===== src/rtl/sched_queue_n_if.sv =====
// Request/grant bundle between the thread sequencer (master) and the
// schedule-deferral queue (slave).
interface sched_queue_n_if #(
    parameter int THREADS = 4,
    parameter int DEPTH   = 8
);
    localparam int CW  = $clog2(DEPTH + 1);
    localparam int IDW = $clog2(THREADS);

    logic [THREADS-1:0]    SCHED_REQ;
    logic                  LOCKED;
    logic                  RPT_not_z;
    logic [THREADS-1:0]    FLUSH;
    logic                  OVFL_CLR;
    logic [THREADS-1:0]    SCHED_Q;
    logic                  GRANT_VLD;
    logic [IDW-1:0]        GRANT_ID;
    logic [THREADS*CW-1:0] PEND_CNT;
    logic [THREADS-1:0]    OVFL;

    modport master (
        output SCHED_REQ, LOCKED, RPT_not_z, FLUSH, OVFL_CLR,
        input  SCHED_Q, GRANT_VLD, GRANT_ID, PEND_CNT, OVFL
    );

    modport slave (
        input  SCHED_REQ, LOCKED, RPT_not_z, FLUSH, OVFL_CLR,
        output SCHED_Q, GRANT_VLD, GRANT_ID, PEND_CNT, OVFL
    );
endinterface


===== src/rtl/sched_queue_n.sv =====
// N-thread fixed-priority schedule arbiter; requests that lose arbitration
// are deferred in per-thread saturating counters and issued later.
module sched_queue_n #(
    parameter  int THREADS = 4,
    parameter  int DEPTH   = 8,
    localparam int CW      = $clog2(DEPTH + 1),
    localparam int IDW     = $clog2(THREADS)
) (
    input logic            CLK,
    input logic            RESET,
    sched_queue_n_if.slave bus
);
    logic                  hold;
    logic [THREADS-1:0]    elig;
    logic                  win_vld;
    logic [IDW-1:0]        win_id;
    logic [THREADS-1:0]    win_oh;
    logic [THREADS-1:0]    ovfl_set;
    logic [CW-1:0]         cnt_q [THREADS];
    logic [CW-1:0]         cnt_d [THREADS];
    logic [THREADS-1:0]    sched_q;
    logic                  grant_vld_q;
    logic [IDW-1:0]        grant_id_q;
    logic [THREADS-1:0]    ovfl_q;

    assign hold = bus.LOCKED | bus.RPT_not_z;

    always_comb begin
        elig = '0;
        for (int k = 0; k < THREADS; k++)
            elig[k] = bus.SCHED_REQ[k] | ((cnt_q[k] != '0) & ~bus.FLUSH[k]);
    end

    // Scan from the top so the lowest eligible index is the last one written.
    always_comb begin
        win_vld = 1'b0;
        win_id  = '0;
        for (int k = THREADS - 1; k >= 0; k--) begin
            if (elig[k]) begin
                win_vld = 1'b1;
                win_id  = IDW'(k);
            end
        end
    end

    assign win_oh = win_vld ? (THREADS'(1) << win_id) : '0;

    always_comb begin
        ovfl_set = '0;
        for (int k = 0; k < THREADS; k++) begin
            cnt_d[k] = cnt_q[k];
            if (hold) begin
                if (bus.FLUSH[k])
                    cnt_d[k] = '0;
            end else if (bus.FLUSH[k]) begin
                // A live losing request outlives the flush of older entries.
                cnt_d[k] = (bus.SCHED_REQ[k] && !win_oh[k]) ? CW'(1) : '0;
            end else if (win_oh[k]) begin
                if (!bus.SCHED_REQ[k])
                    cnt_d[k] = cnt_q[k] - CW'(1);
            end else if (bus.SCHED_REQ[k]) begin
                if (cnt_q[k] != CW'(DEPTH))
                    cnt_d[k] = cnt_q[k] + CW'(1);
                else
                    ovfl_set[k] = 1'b1;
            end
        end
    end

    always_ff @(posedge CLK) begin
        if (RESET) begin
            sched_q     <= '0;
            grant_vld_q <= 1'b0;
            grant_id_q  <= '0;
            ovfl_q      <= '0;
            for (int k = 0; k < THREADS; k++)
                cnt_q[k] <= '0;
        end else begin
            for (int k = 0; k < THREADS; k++)
                cnt_q[k] <= cnt_d[k];
            ovfl_q <= (ovfl_q & ~{THREADS{bus.OVFL_CLR}}) | ovfl_set;
            if (!hold) begin
                sched_q     <= win_oh;
                grant_vld_q <= win_vld;
                grant_id_q  <= win_id;
            end
        end
    end

    assign bus.SCHED_Q   = sched_q;
    assign bus.GRANT_VLD = grant_vld_q;
    assign bus.GRANT_ID  = grant_id_q;
    assign bus.OVFL      = ovfl_q;

    for (genvar g = 0; g < THREADS; g++) begin : g_pend
        assign bus.PEND_CNT[g*CW +: CW] = cnt_q[g];
    end
endmodule


===== src/flat_wrapper.sv =====
// flat-port wrapper written by rule: the top's interface ports become plain ports
module sched_queue_n_flat 
#(
    parameter  int THREADS = 4,
    parameter  int DEPTH   = 8,
    localparam int CW      = $clog2(DEPTH + 1),
    localparam int IDW     = $clog2(THREADS)
)
  (CLK, RESET, bus_SCHED_REQ, bus_LOCKED, bus_RPT_not_z, bus_FLUSH, bus_OVFL_CLR, bus_SCHED_Q, bus_GRANT_VLD, bus_GRANT_ID, bus_PEND_CNT, bus_OVFL);
  sched_queue_n_if #(.THREADS(THREADS), .DEPTH(DEPTH)) bus_i ();
  input logic CLK;
  input logic RESET;
  input wire logic [$bits(bus_i.SCHED_REQ)-1:0] bus_SCHED_REQ;
  input wire logic [$bits(bus_i.LOCKED)-1:0] bus_LOCKED;
  input wire logic [$bits(bus_i.RPT_not_z)-1:0] bus_RPT_not_z;
  input wire logic [$bits(bus_i.FLUSH)-1:0] bus_FLUSH;
  input wire logic [$bits(bus_i.OVFL_CLR)-1:0] bus_OVFL_CLR;
  output wire logic [$bits(bus_i.SCHED_Q)-1:0] bus_SCHED_Q;
  output wire logic [$bits(bus_i.GRANT_VLD)-1:0] bus_GRANT_VLD;
  output wire logic [$bits(bus_i.GRANT_ID)-1:0] bus_GRANT_ID;
  output wire logic [$bits(bus_i.PEND_CNT)-1:0] bus_PEND_CNT;
  output wire logic [$bits(bus_i.OVFL)-1:0] bus_OVFL;
  assign bus_i.SCHED_REQ = bus_SCHED_REQ;
  assign bus_i.LOCKED = bus_LOCKED;
  assign bus_i.RPT_not_z = bus_RPT_not_z;
  assign bus_i.FLUSH = bus_FLUSH;
  assign bus_i.OVFL_CLR = bus_OVFL_CLR;
  assign bus_SCHED_Q = bus_i.SCHED_Q;
  assign bus_GRANT_VLD = bus_i.GRANT_VLD;
  assign bus_GRANT_ID = bus_i.GRANT_ID;
  assign bus_PEND_CNT = bus_i.PEND_CNT;
  assign bus_OVFL = bus_i.OVFL;
  sched_queue_n #(.THREADS(THREADS), .DEPTH(DEPTH)) u_core (.CLK(CLK), .RESET(RESET), .bus(bus_i));
endmodule

===== config.mk =====
export PLATFORM = ihp-sg13g2
export DESIGN_NAME = sched_queue_n_flat
export DESIGN_NICKNAME = d
export VERILOG_FILES = /design/src/rtl/sched_queue_n_if.sv /design/src/rtl/sched_queue_n.sv /design/src/flat_wrapper.sv
export SDC_FILE = /design/constraint.sdc
export NUM_CORES = 1
export LEC_CHECK = 0
export BUFFER_PORTS_ARGS = -buffer_cell sg13g2_buf_2
export CORE_UTILIZATION = 40
export DETAILED_ROUTE_END_ITERATION = 7
export HOLD_SLACK_MARGIN = 0.05
export PLACE_DENSITY_LB_ADDON = 0.3
export SYNTH_ARGS = -nofsm -noshare
export SYNTH_HDL_FRONTEND = slang
export SYNTH_SLANG_ARGS = --single-unit

===== constraint.sdc =====
create_clock -name CLK -period 1.8 [get_ports CLK]
set_input_delay 0.27 -clock CLK [delete_from_list [all_inputs] [get_ports CLK]]
set_output_delay 0.27 -clock CLK [all_outputs]
set_load 0.1 [all_outputs]

# --- Word-level counts from Yosys, hierarchy flattened ---
# Memories as Yosys holds them, arrays and structs flattened.
# Cells that the tools add are included.
word_totals:
  regBits: 11
  ram_bits: 16
  input_bits: 13
  out_inout_bits: 27
  elab_cells: 118
  mem_count: 1
mem_list:
  columns: ["name", "words", "width", "rd", "rd_clocked_by_memory_dff", "write_ports", "line_no", "source"]
  rows:
  - ["u_core.cnt_q", 4, 4, 4, 0, 4, "sched_queue_n.sv:19", "logic [CW-1:0] cnt_q [THREADS];"]
classes:
  add_sub_neg: 8
  eq_ne: 4
  shift: 1
  n_mux: 68
  bitwise: 20
  reduce_logical: 12
ops:
  columns: ["operator", "count"]
  rows:
  - ["two-way mux 4 bit", 33]
  - ["two-way mux 1 bit", 31]
  - ["adder 4 x 1 -> 4 bit (second input constant)", 4]
  - ["inequality test 4 bit (second input constant)", 4]
  - ["nonzero test 4 bit", 4]
  - ["subtractor 4 x 1 -> 4 bit (second input constant)", 4]
  - ["OR 1 bit", 9]
  - ["two-way mux 2 bit", 4]
  - ["bitwise AND 1 bit", 4]
  - ["bitwise AND 4 bit", 1]
  - ["logical AND 1 bit", 4]
  - ["logical NOT 1 bit", 4]
  - ["inverter 1 bit", 4]
  - ["inverter 4 bit", 1]
  - ["OR 4 bit", 1]
  - ["left shift 1 x 2 -> 4 bit (first input constant)", 1]

# --- Logic depth before layout (Yosys ltp) ---
# Gate-level depths: netlist of run 1.
# An unclocked memory read counts as a cell.
logic_depth:
  ltp_word: 16
  mapped_depth: 8
  depth_no_buf: 6

# --- Least setup slack after synthesis of run 1 ---
# Ideal clock, no wire load.
synth_timing:
  path_type: "register -> register"
  from: "mem u_core.cnt_q[0][0] (netlist bit)"
  to: "mem u_core.cnt_q[0][5] (netlist bit)"
  setup_ps: 126
  arrival_time_ps: 1453
  required_time_ps: 1674
  path_slack_ps: 222
  stages_incl_launch_ff: 8
  n_path_buf: 1
  period_less_slack_ps: 1578
  path_cell_list: "dfrbpq_1 -> or4_1 -> a21o_1 -> nand3_1 -> a21o_1 -> buf_1 -> or3_1 -> a21oi_1"
synth_rtl:
  columns: ["item", "line_no"]
  rows:
  - ["start: declaration", "sched_queue_n.sv:19"]

==> results of run 1 <==
stage by stage:
| stage | std cells | total power [mW] | util (%) |
|---|---|---|---|
| 4_1_cts | 272 | 1.208 | 50.50 |
| 2_1_floorplan | 225 | 0.9419 | - |
| 3_3_place_gp | 266 | 0.9771 | 49.43 |
| 5_1_grt | 272 | 1.244 | 50.50 |
| 3_5_place_dp | 266 | 0.9779 | 49.43 |
| 6_report | 272 | 1.197 | 50.50 |
sequential cells by signal (all words and copies together), names as in the netlist:
signal / flops
u_core.cnt_q: 16
u_core.bus.OVFL: 4
u_core.bus.SCHED_Q: 4
u_core.bus.GRANT_ID: 2
u_core.bus.GRANT_VLD: 1
cell type report:
class                   instances  area [sq um]  area share [%]
flip-flops and latches         27          1323           36.05
repair buffers                 49         426.4           11.62
multi-input cells             151          1580           43.08
inverters                      12         65.32           1.780
tie cells                      27         196.0           5.341
clock inverters                 1         5.443          0.1484
clock buffers                   5         72.58           1.978
layer usage:
| metal | share of wire (%) | vias up |
|---|---|---|
| Metal3 | 44 | 17 |
| Metal2 | 54 | 662 |
| Metal4 | 1.5 | 0 |
| Metal5 | 0 | - |
| Metal1 | - | 848 |
power breakdown:
group	switching [mW]	total [mW]	internal [mW]
Sequential	0.00604	0.827	0.821
Clock	0.125	0.229	0.104
Combinational	0.101	0.141	0.0397
worst min-delay path by stage:
stage,slack (ps),startpoint,to,cells past startpoint
after global routing,220,bus_FLUSH[0],u_core.cnt_q[0][1],2
after CTS,220,bus_FLUSH[0],u_core.cnt_q[0][1],2
final,230,bus_FLUSH[0],u_core.cnt_q[0][1],2
after floorplan,330,bus_FLUSH[3],u_core.cnt_q[0][14],1
after detailed placement,270,u_core.bus.OVFL[0],u_core.bus.OVFL[0],1
after global placement,260,u_core.bus.OVFL[0],u_core.bus.OVFL[0],1
cell families (layout without fill, tap and decap cells):
family	count (synthesis)	count (layout)	synth area share (%)
xor gates and xnor gates	11	11	5.192
DFF	27	27	43.01
muxes	5	5	2.950
buffers and inverters	20	67	5.369
AOI/OAI and AO/OA	44	44	14.75
and+or+nand+nor	91	91	28.50
other	1	27	0.2360
placed cells by master (no fill, tap or decap):
master	synthesis	final
and3_1	1	1
buf_1	4	10
and2_1	6	6
nor3_1	14	14
nand3b_1	1	1
a21o_1	7	7
o21ai_1	13	13
or3_1	5	5
buf_2	1	39
tiehi	1	27
nand2_1	16	16
dfrbpq_1	27	27
a21oi_1	16	16
and4_1	3	3
a21oi_2	4	4
or4_1	3	3
nand3_1	6	6
a22oi_1	4	4
mux2_1	5	5
or2_1	2	2
nor3_2	2	2
nor4_1	9	9
nor2_1	10	10
nand2b_1	4	4
buf_4	0	5
nor2b_1	4	4
xnor2_1	6	6
nor2_2	1	1
xor2_1	5	5
nand4_1	4	4
inv_1	12	13
==> flow_metrics.env, run 1 <==
export IMPL_status="complete, no violations"
export IMPL_wl_metal3_um=2649
export IMPL_clk_latency_ps=200
export IMPL_startpoint="u_core.cnt_q[0][4]"
export IMPL_grt_pass1_vias=1582
export IMPL_grt_max_degree=9
export IMPL_drc_errors=0
export IMPL_crit_end="u_core.cnt_q[0][11]"
export IMPL_wl_per_cell_um=22.00
export IMPL_drv_fanout=0
export IMPL_postSynthCellCount=199
export IMPL_worstMarginPinSlew_ps=326.5
export IMPL_p_leak_nw=236.2
export IMPL_initial_utilization_pct=42.33
export IMPL_ys_flop_type="dfrbpq_1"
export IMPL_synth_area_sq_um=3075
export IMPL_routed_wl_metal4_um=92
export IMPL_setup_ws_ps=183.9
export IMPL_numPortBuffers=39
export IMPL_whs_ps=230.7
export IMPL_worst_r2r_path_depth=6
export IMPL_yosys_area_top_type="dfrbpq_1"
export IMPL_cp_max_fo=8
export IMPL_wl_um=5984
export IMPL_gr_total_overflow=0
export IMPL_drt_first_pass_iters=4
export IMPL_cp_depth=6
export IMPL_fin_crit_ps=1616
export IMPL_detailedPlace_worstSlack_ps=214.0
export IMPL_nWellTaps=0
export IMPL_wl_metal2_um=3242
export IMPL_cts_sinks=27
export IMPL_place_hpwl_um=4771
export IMPL_crit_chain="or4_1, a21oi_2, nand3b_1, and4_1, o21ai_1, mux2_1"
export IMPL_synth_warnings=1
export IMPL_critPathSlowestCell="nand3b_1"
export IMPL_core_region_area_sq_um=7265
export IMPL_rsz0062_at_grt="false"
export IMPL_busiest_layer="Metal2"
export IMPL_viasPerCell=5.614
export IMPL_maxSlewViolCount=0
export IMPL_grt_pass1_wl_um=10090
export IMPL_maxCapViolations=0
export IMPL_num_fill_cells=445
export IMPL_powerDensity_nw_per_um2=326.2
export IMPL_antenna_found_initial=0
export IMPL_cts_buffers=5
export IMPL_rrSetupSlack_ps=180
export IMPL_setup_viol=0
export IMPL_synthTopCellsByCount="27 x dfrbpq_1, 16 x a21oi_1, 16 x nand2_1"
export IMPL_grtUsagemetal4_pct=0
export IMPL_synth_top_cell_area_share_pct=43.01
export IMPL_layout_nets=286
export IMPL_synth_cell_types=32
export IMPL_min_path_type="input pin to register"
export IMPL_rr_endpoint="u_core.cnt_q[0][11]"
export IMPL_crit_path_max_incr_delay_ps=330
export IMPL_crit_type="register to register"
export IMPL_cts_resized=0
export IMPL_fin_crit_sh_pct=89.78
export IMPL_ys_seq_area_share_pct=43.01
export IMPL_design_die_area_sq_um=15050
export IMPL_gr_usage_metal2_pct=15.05
export IMPL_clock_path_buffers=2
export IMPL_use_metal3_pct=8.853
export IMPL_fin_area_sq_um=3669
export IMPL_cts_tree="done"
export IMPL_htree_levels=2
export IMPL_slew_headroom_pct=86.98
export IMPL_yosys_top_cells_area="dfrbpq_1 43%, a21oi_1 4.7%, nor3_1 4.1%"
export IMPL_crit_required_ps=1890
export IMPL_drt_initial_drc_count=132
export IMPL_die_h_um=122.7
export IMPL_io_pins=40
export IMPL_die_x_um=122.7
export IMPL_cts_root_buffer_cell="buf_4"
export IMPL_ys_ff_latch=27
export IMPL_gp_congestion=0.4972
export IMPL_setup_worst_path_end_class="register"
export IMPL_postCtsSetupRepairBufs=0
export IMPL_cts_hold_buffers=0
export IMPL_synth_most_common_cell="dfrbpq_1"
export IMPL_clkTransAtPathRegs_ps=50
export IMPL_r2r_start="u_core.cnt_q[0][4]"
export IMPL_cp_top_family="simple AND/OR/NAND/NOR gates"
export IMPL_drive_above_1_share_pct=18.75
export IMPL_start_kind="register"
export IMPL_postRouteAntennaNets=0
export IMPL_via_count=1527
export IMPL_finalHoldViolCount=0
export IMPL_peakVddDrop_mv=3.098
export IMPL_arrival_ps=1700
export IMPL_max_freq_mhz=618.8
export IMPL_grt_use_total_pct=5.780
export IMPL_num_antenna_cells=0
export IMPL_syn_area_per_cell_sq_um=15.45
export IMPL_post_dp_cell_area_sq_um=3591
export IMPL_fin_skew_ps=2.972
export IMPL_path_buf_inv=0
export IMPL_area_growth_pct=19.29
export IMPL_setup_tns_ps=0
export IMPL_rows=22
(Power assumes the default switching activity.)
==> run 2, diff against run 1 <==
--- a/config.mk
+++ b/config.mk
@@ -6,10 +6,11 @@
 export NUM_CORES = 1
 export LEC_CHECK = 0
 export BUFFER_PORTS_ARGS = -buffer_cell sg13g2_buf_2
+export CORE_ASPECT_RATIO = 1.4
 export CORE_UTILIZATION = 40
 export DETAILED_ROUTE_END_ITERATION = 7
 export HOLD_SLACK_MARGIN = 0.05
-export PLACE_DENSITY_LB_ADDON = 0.3
+export SLEW_MARGIN = 30
 export SYNTH_ARGS = -nofsm -noshare
 export SYNTH_HDL_FRONTEND = slang
 export SYNTH_SLANG_ARGS = --single-unit
==> run 2 against run 1 <==
- count of clock-buffer cells in the layout unchanged
- utilization decreased by 1.6 points
- power increased by 0.29%
- wire length increased by 1.0%
- sequential cell count unchanged
==> flow_metrics.env, run 2 (same netlist as run 1, synthesis figures left out) <==
export IMPL_status="complete, no violations"
export IMPL_via_count=1559
export IMPL_seqCellArea_sq_um=1323
export IMPL_place_hpwl_um=4828
export IMPL_rows=27
export IMPL_drt_initial_drc_count=96
export IMPL_worstMarginPinSlew_ps=272.6
export IMPL_viasPerCell=5.753
export IMPL_clkTransAtPathRegs_ps=50
export IMPL_postCtsSetupRepairBufs=0
export IMPL_grt_pass1_vias=1524
export IMPL_die_h_um=138.8
export IMPL_fin_crit_ps=1562
export IMPL_cts_root_buffer_cell="buf_4"
export IMPL_arrival_ps=1650
export IMPL_num_fill_cells=471
export IMPL_antenna_found_initial=0
export IMPL_largest_reg_flops=16
export IMPL_numPortBuffers=39
export IMPL_grt_max_degree=9
export IMPL_mostFrequentLayoutCell="buf_2"
export IMPL_area_growth_pct=19.06
export IMPL_htree_levels=2
export IMPL_start_kind="register"
export IMPL_cp_max_fo=8
export IMPL_grtUsagemetal4_pct=0
export IMPL_setup_worst_path_end_class="register"
export IMPL_cts_buffers=5
export IMPL_nWellTaps=0
export IMPL_use_metal3_pct=7.681
export IMPL_setup_viol=0
export IMPL_cts_tree="done"
export IMPL_io_pins=40
export IMPL_cts_hold_buffers=0
export IMPL_clock_path_buffers=2
export IMPL_gr_total_overflow=0
export IMPL_grt_pass1_wl_um=9590
export IMPL_grt_use_total_pct=5.591
export IMPL_crit_type="register to register"
export IMPL_maxSlewViolCount=0
export IMPL_cts_sinks=27
export IMPL_rsz0062_at_grt="false"
export IMPL_drc_errors=0
export IMPL_powerDensity_nw_per_um2=327.8
export IMPL_clk_latency_ps=200
export IMPL_layout_nets=285
export IMPL_wl_um=6045
export IMPL_regMostFlops="u_core.cnt_q"
export IMPL_busiest_layer="Metal2"
export IMPL_multi_input_area_sq_um=1580
export IMPL_fin_skew_ps=5.627
export IMPL_setup_tns_ps=0
export IMPL_crit_required_ps=1890
export IMPL_min_path_type="input pin to register"
export IMPL_num_antenna_cells=0
export IMPL_core_region_area_sq_um=7495
export IMPL_peakVddDrop_mv=2.145
export IMPL_instances_no_fill=271
export IMPL_critPathSlowestCell="nand3b_1"
export IMPL_p_leak_nw=249.6
export IMPL_crit_chain="or4_1, a21oi_2, nand3b_1, and3_1, o21ai_1, mux2_1"
export IMPL_gp_congestion=0.4906
export IMPL_design_die_area_sq_um=15140
export IMPL_postRouteAntennaNets=0
export IMPL_dp_cells=265
export IMPL_drive_above_1_share_pct=18.82
export IMPL_path_buf_inv=0
export IMPL_max_freq_mhz=640.3
export IMPL_drt_first_pass_iters=4
export IMPL_cp_top_family="simple AND/OR/NAND/NOR gates"
export IMPL_initial_utilization_pct=41.03
export IMPL_wl_per_cell_um=22.31
export IMPL_fin_crit_sh_pct=86.77
export IMPL_layout_common_cells="39 x buf_2, 27 x dfrbpq_1, 27 x tiehi"
export IMPL_cts_resized=0
export IMPL_gr_usage_metal2_pct=15.81
export IMPL_die_x_um=109.1
export IMPL_crit_path_max_incr_delay_ps=290
export IMPL_slew_headroom_pct=89.13
export IMPL_finalHoldViolCount=0
export IMPL_maxCapViolations=0
export IMPL_drv_fanout=0
==> run 2: changes by cell type in the layout (fill, tap and decap cells not counted) <==
cell | before | now
buf_1 | 10 | 9
==> run 2: area by class of cell <==
| cell class | count | share of cell area (%) |
|---|---|---|
| inverters | 12 | 1.784 |
| tie cells | 27 | 5.352 |
| multi-input cells | 151 | 43.16 |
| clock inverters | 1 | 0.1487 |
| clock buffers | 5 | 1.982 |
| repair buffers | 48 | 11.45 |
| flip-flops and latches | 27 | 36.12 |
==> run 2: report_power, final <==
part	internal, mW	switching, mW	total, mW
clock	0.105	0.129	0.234
sequential	0.820	0.00582	0.826
combinational	0.0393	0.101	0.140
total	0.964	0.236	1.20
==> run 2: path summary, 6_finish.rpt <==
kind,end,from,cells after the start,slack [ps]
setup / recovery,u_core.cnt_q[0][10],u_core.cnt_q[0][0],6,240
hold / removal,u_core.cnt_q[0][1],bus_FLUSH[0],2,230
setup reg to reg,u_core.cnt_q[0][10],u_core.cnt_q[0][0],6,240
hold reg to reg,u_core.bus.OVFL[0],u_core.bus.OVFL[0],1,280
==> run 2: stage by stage <==
step	instance area, sq um	hold slack [ps]	worst slack (ps)	power [mW]	util, %
2_1_floorplan	3264	326.3	221.9	0.9419	-
3_3_place_gp	3583	262.9	286.9	0.9767	47.81
3_5_place_dp	3583	266.5	256.3	0.9776	47.81
4_1_cts	3661	225.5	243.9	1.209	48.85
5_1_grt	3661	225.5	96.07	1.246	48.85
6_report	3661	231.2	238.1	1.200	48.85
==> run 2: metal layers <==
layer	vias to the layer above	routed length, um
Metal5	-	0
Metal1	843	-
Metal4	0	94
Metal3	24	2472
Metal2	692	3477
==> run 3, diff against run 2 <==
--- a/config.mk
+++ b/config.mk
@@ -10,6 +10,7 @@
 export CORE_UTILIZATION = 40
 export DETAILED_ROUTE_END_ITERATION = 7
 export HOLD_SLACK_MARGIN = 0.05
+export SETUP_SLACK_MARGIN = 0.3
 export SLEW_MARGIN = 30
 export SYNTH_ARGS = -nofsm -noshare
 export SYNTH_HDL_FRONTEND = slang
==> run 3 against run 2 <==
- critical path depth rose by 1
- via count grew 2.8%
- sequential cell count unchanged
- non-clock buffer count up 12
- global-route usage is 0.14 points higher
- cell area grew 3.6%
- clock power increased by 5%
- largest power group unchanged
==> flow_metrics.env, run 3 (same netlist as run 1, synthesis figures left out) <==
export IMPL_wl_um=6235
export IMPL_htree_levels=2
export IMPL_grt_use_total_pct=5.734
export IMPL_fin_skew_ps=6.870
export IMPL_crit_type="register to register"
export IMPL_path_buf_inv=1
export IMPL_drv_fanout=0
export IMPL_fin_crit_sh_pct=77.07
export IMPL_crit_required_ps=1880
export IMPL_cts_sinks=27
export IMPL_die_x_um=109.1
export IMPL_die_h_um=138.8
export IMPL_clkTransAtPathRegs_ps=50
export IMPL_drt_first_pass_iters=4
export IMPL_p_int_mw=0.9832
export IMPL_grt_pass1_wl_um=9532
export IMPL_clk_latency_ps=200
export IMPL_max_freq_mhz=720.8
export IMPL_place_hpwl_um=4857
export IMPL_finalHoldViolCount=0
export IMPL_grt_pass1_vias=1518
export IMPL_status="complete, no violations"
export IMPL_wl_per_cell_um=21.88
export IMPL_mostFrequentLayoutCell="buf_2"
export IMPL_switching_power_mw=0.2380
export IMPL_arrival_ps=1470
export IMPL_drc_errors=0
export IMPL_critPathSlowestCell="or4_1"
export IMPL_combPwrFrac_pct=12.1
export IMPL_hold_depth=2
export IMPL_nWellTaps=0
export IMPL_layout_common_cells="40 x buf_2, 27 x tiehi, 20 x buf_1"
export IMPL_peakVddDrop_mv=2.516
export IMPL_grt_max_degree=9
export IMPL_maxSlewViolCount=0
export IMPL_cp_max_fo=8
export IMPL_setup_tns_ps=0
export IMPL_numPortBuffers=39
export IMPL_gr_total_overflow=0
export IMPL_wl_metal2_um=3519
export IMPL_fin_crit_ps=1387
export IMPL_largest_reg_flops=16
export IMPL_worst_r2r_path_depth=7
export IMPL_io_pins=40
export IMPL_wl_metal3_um=2449
export IMPL_viasPerCell=5.621
export IMPL_maxCapViolations=0
export IMPL_clock_power_share_pct=20.1
export IMPL_num_antenna_cells=0
export IMPL_crit_path_max_incr_delay_ps=270
export IMPL_antenna_found_initial=0
export IMPL_start_kind="register"
export IMPL_postRouteAntennaNets=0
export IMPL_slew_headroom_pct=91.27
export IMPL_min_path_type="input pin to register"
export IMPL_via_count=1602
export IMPL_p_sw_share_pct=19.48
export IMPL_cp_top_family="compound AO/OA/AOI/OAI gates"
export IMPL_setup_viol=0
export IMPL_initial_utilization_pct=41.03
export IMPL_area_growth_pct=23.36
export IMPL_power_mw=1.221
export IMPL_cp_depth=7
export IMPL_setup_worst_path_end_class="register"
export IMPL_rows=27
export IMPL_power_frac_seq_pct=67.8
export IMPL_layout_nets=297
export IMPL_cp_common_cell="a21oi_2"
export IMPL_cts_hold_buffers=0
export IMPL_cts_tree="done"
export IMPL_worstMarginPinSlew_ps=218.9
export IMPL_cts_buffers=5
export IMPL_p_leak_nw=240.7
export IMPL_rsz0062_at_grt="false"
export IMPL_clock_path_buffers=2
export IMPL_gp_congestion=0.4909
export IMPL_drt_initial_drc_count=125
export IMPL_crit_chain="or4_1, a21oi_2, buf_1, nand4_1, a21oi_2, o21ai_1, mux2_1"
export IMPL_routed_wl_metal4_um=267
export IMPL_core_region_area_sq_um=7495
export IMPL_regMostFlops="u_core.cnt_q"
export IMPL_drive_above_1_share_pct=21.75
export IMPL_powerDensity_nw_per_um2=321.9
export IMPL_cts_root_buffer_cell="buf_4"
export IMPL_design_die_area_sq_um=15140
[run 3: changes by cell type in the layout (fill, tap and decap cells not counted), sizes merged]
cell	previous run	this run
buf	53	67
[run 3: area by class of cell]
class                      count  area, sq um
timing repair buffer          60        522.5
multi-input combinational    151         1580
tie                           27        196.0
sequential                    27         1337
clock buffer                   7        87.09
fill                         473         3701
clock inverter                 1        5.443
inverter                      12        65.32
[run 3: through the flow]
stage          util [%]  area, sq um  hold WS [ps]  instances  setup slack (ps)
3_3_place_gp      47.91         3591         262.8        264             302.8
5_1_grt           50.62         3794         223.0        285             311.7
2_1_floorplan         -         3279         326.3        225             304.4
4_1_cts           49.62         3720         223.7        276             325.9
6_report          50.62         3794         237.0        285             412.7
3_5_place_dp      47.91         3591         267.3        264             251.7
[run 3: worst paths after layout]
| kind | startpoint | to | slack [ps] |
|---|---|---|---|
| setup / recovery | u_core.cnt_q[0][0] | u_core.cnt_q[0][11] | 410 |
| hold / removal | bus_FLUSH[0] | u_core.cnt_q[0][0] | 240 |
| setup reg to reg | u_core.cnt_q[0][0] | u_core.cnt_q[0][11] | 410 |
| hold reg to reg | u_core.bus.OVFL[0] | u_core.bus.OVFL[0] | 280 |
[run 3: power groups by stage]
stage	logic (mW)	registers, mW	clock network [mW]
2_1_floorplan	0.0697	0.874	0
4_1_cts	0.142	0.827	0.261
3_3_place_gp	0.139	0.839	0
6_report	0.148	0.828	0.246
5_1_grt	0.161	0.826	0.286
3_5_place_dp	0.139	0.839	0
[run 3: timing repair]
item                       4_1_cts  5_1_grt
pin swaps                        0        3
gates resized for setup          0        1
setup buffers                    4        9
setup endpoints to repair        2        4
[run 3: per-layer routing]
metal   up-vias  share of wire [%]  global-route usage (%)
Metal5        -                  0                       0
Metal4        0                4.3                 0.03181
Metal3       43                 39                   7.143
Metal2      687                 56                   17.18
Metal1      872                  -                       -
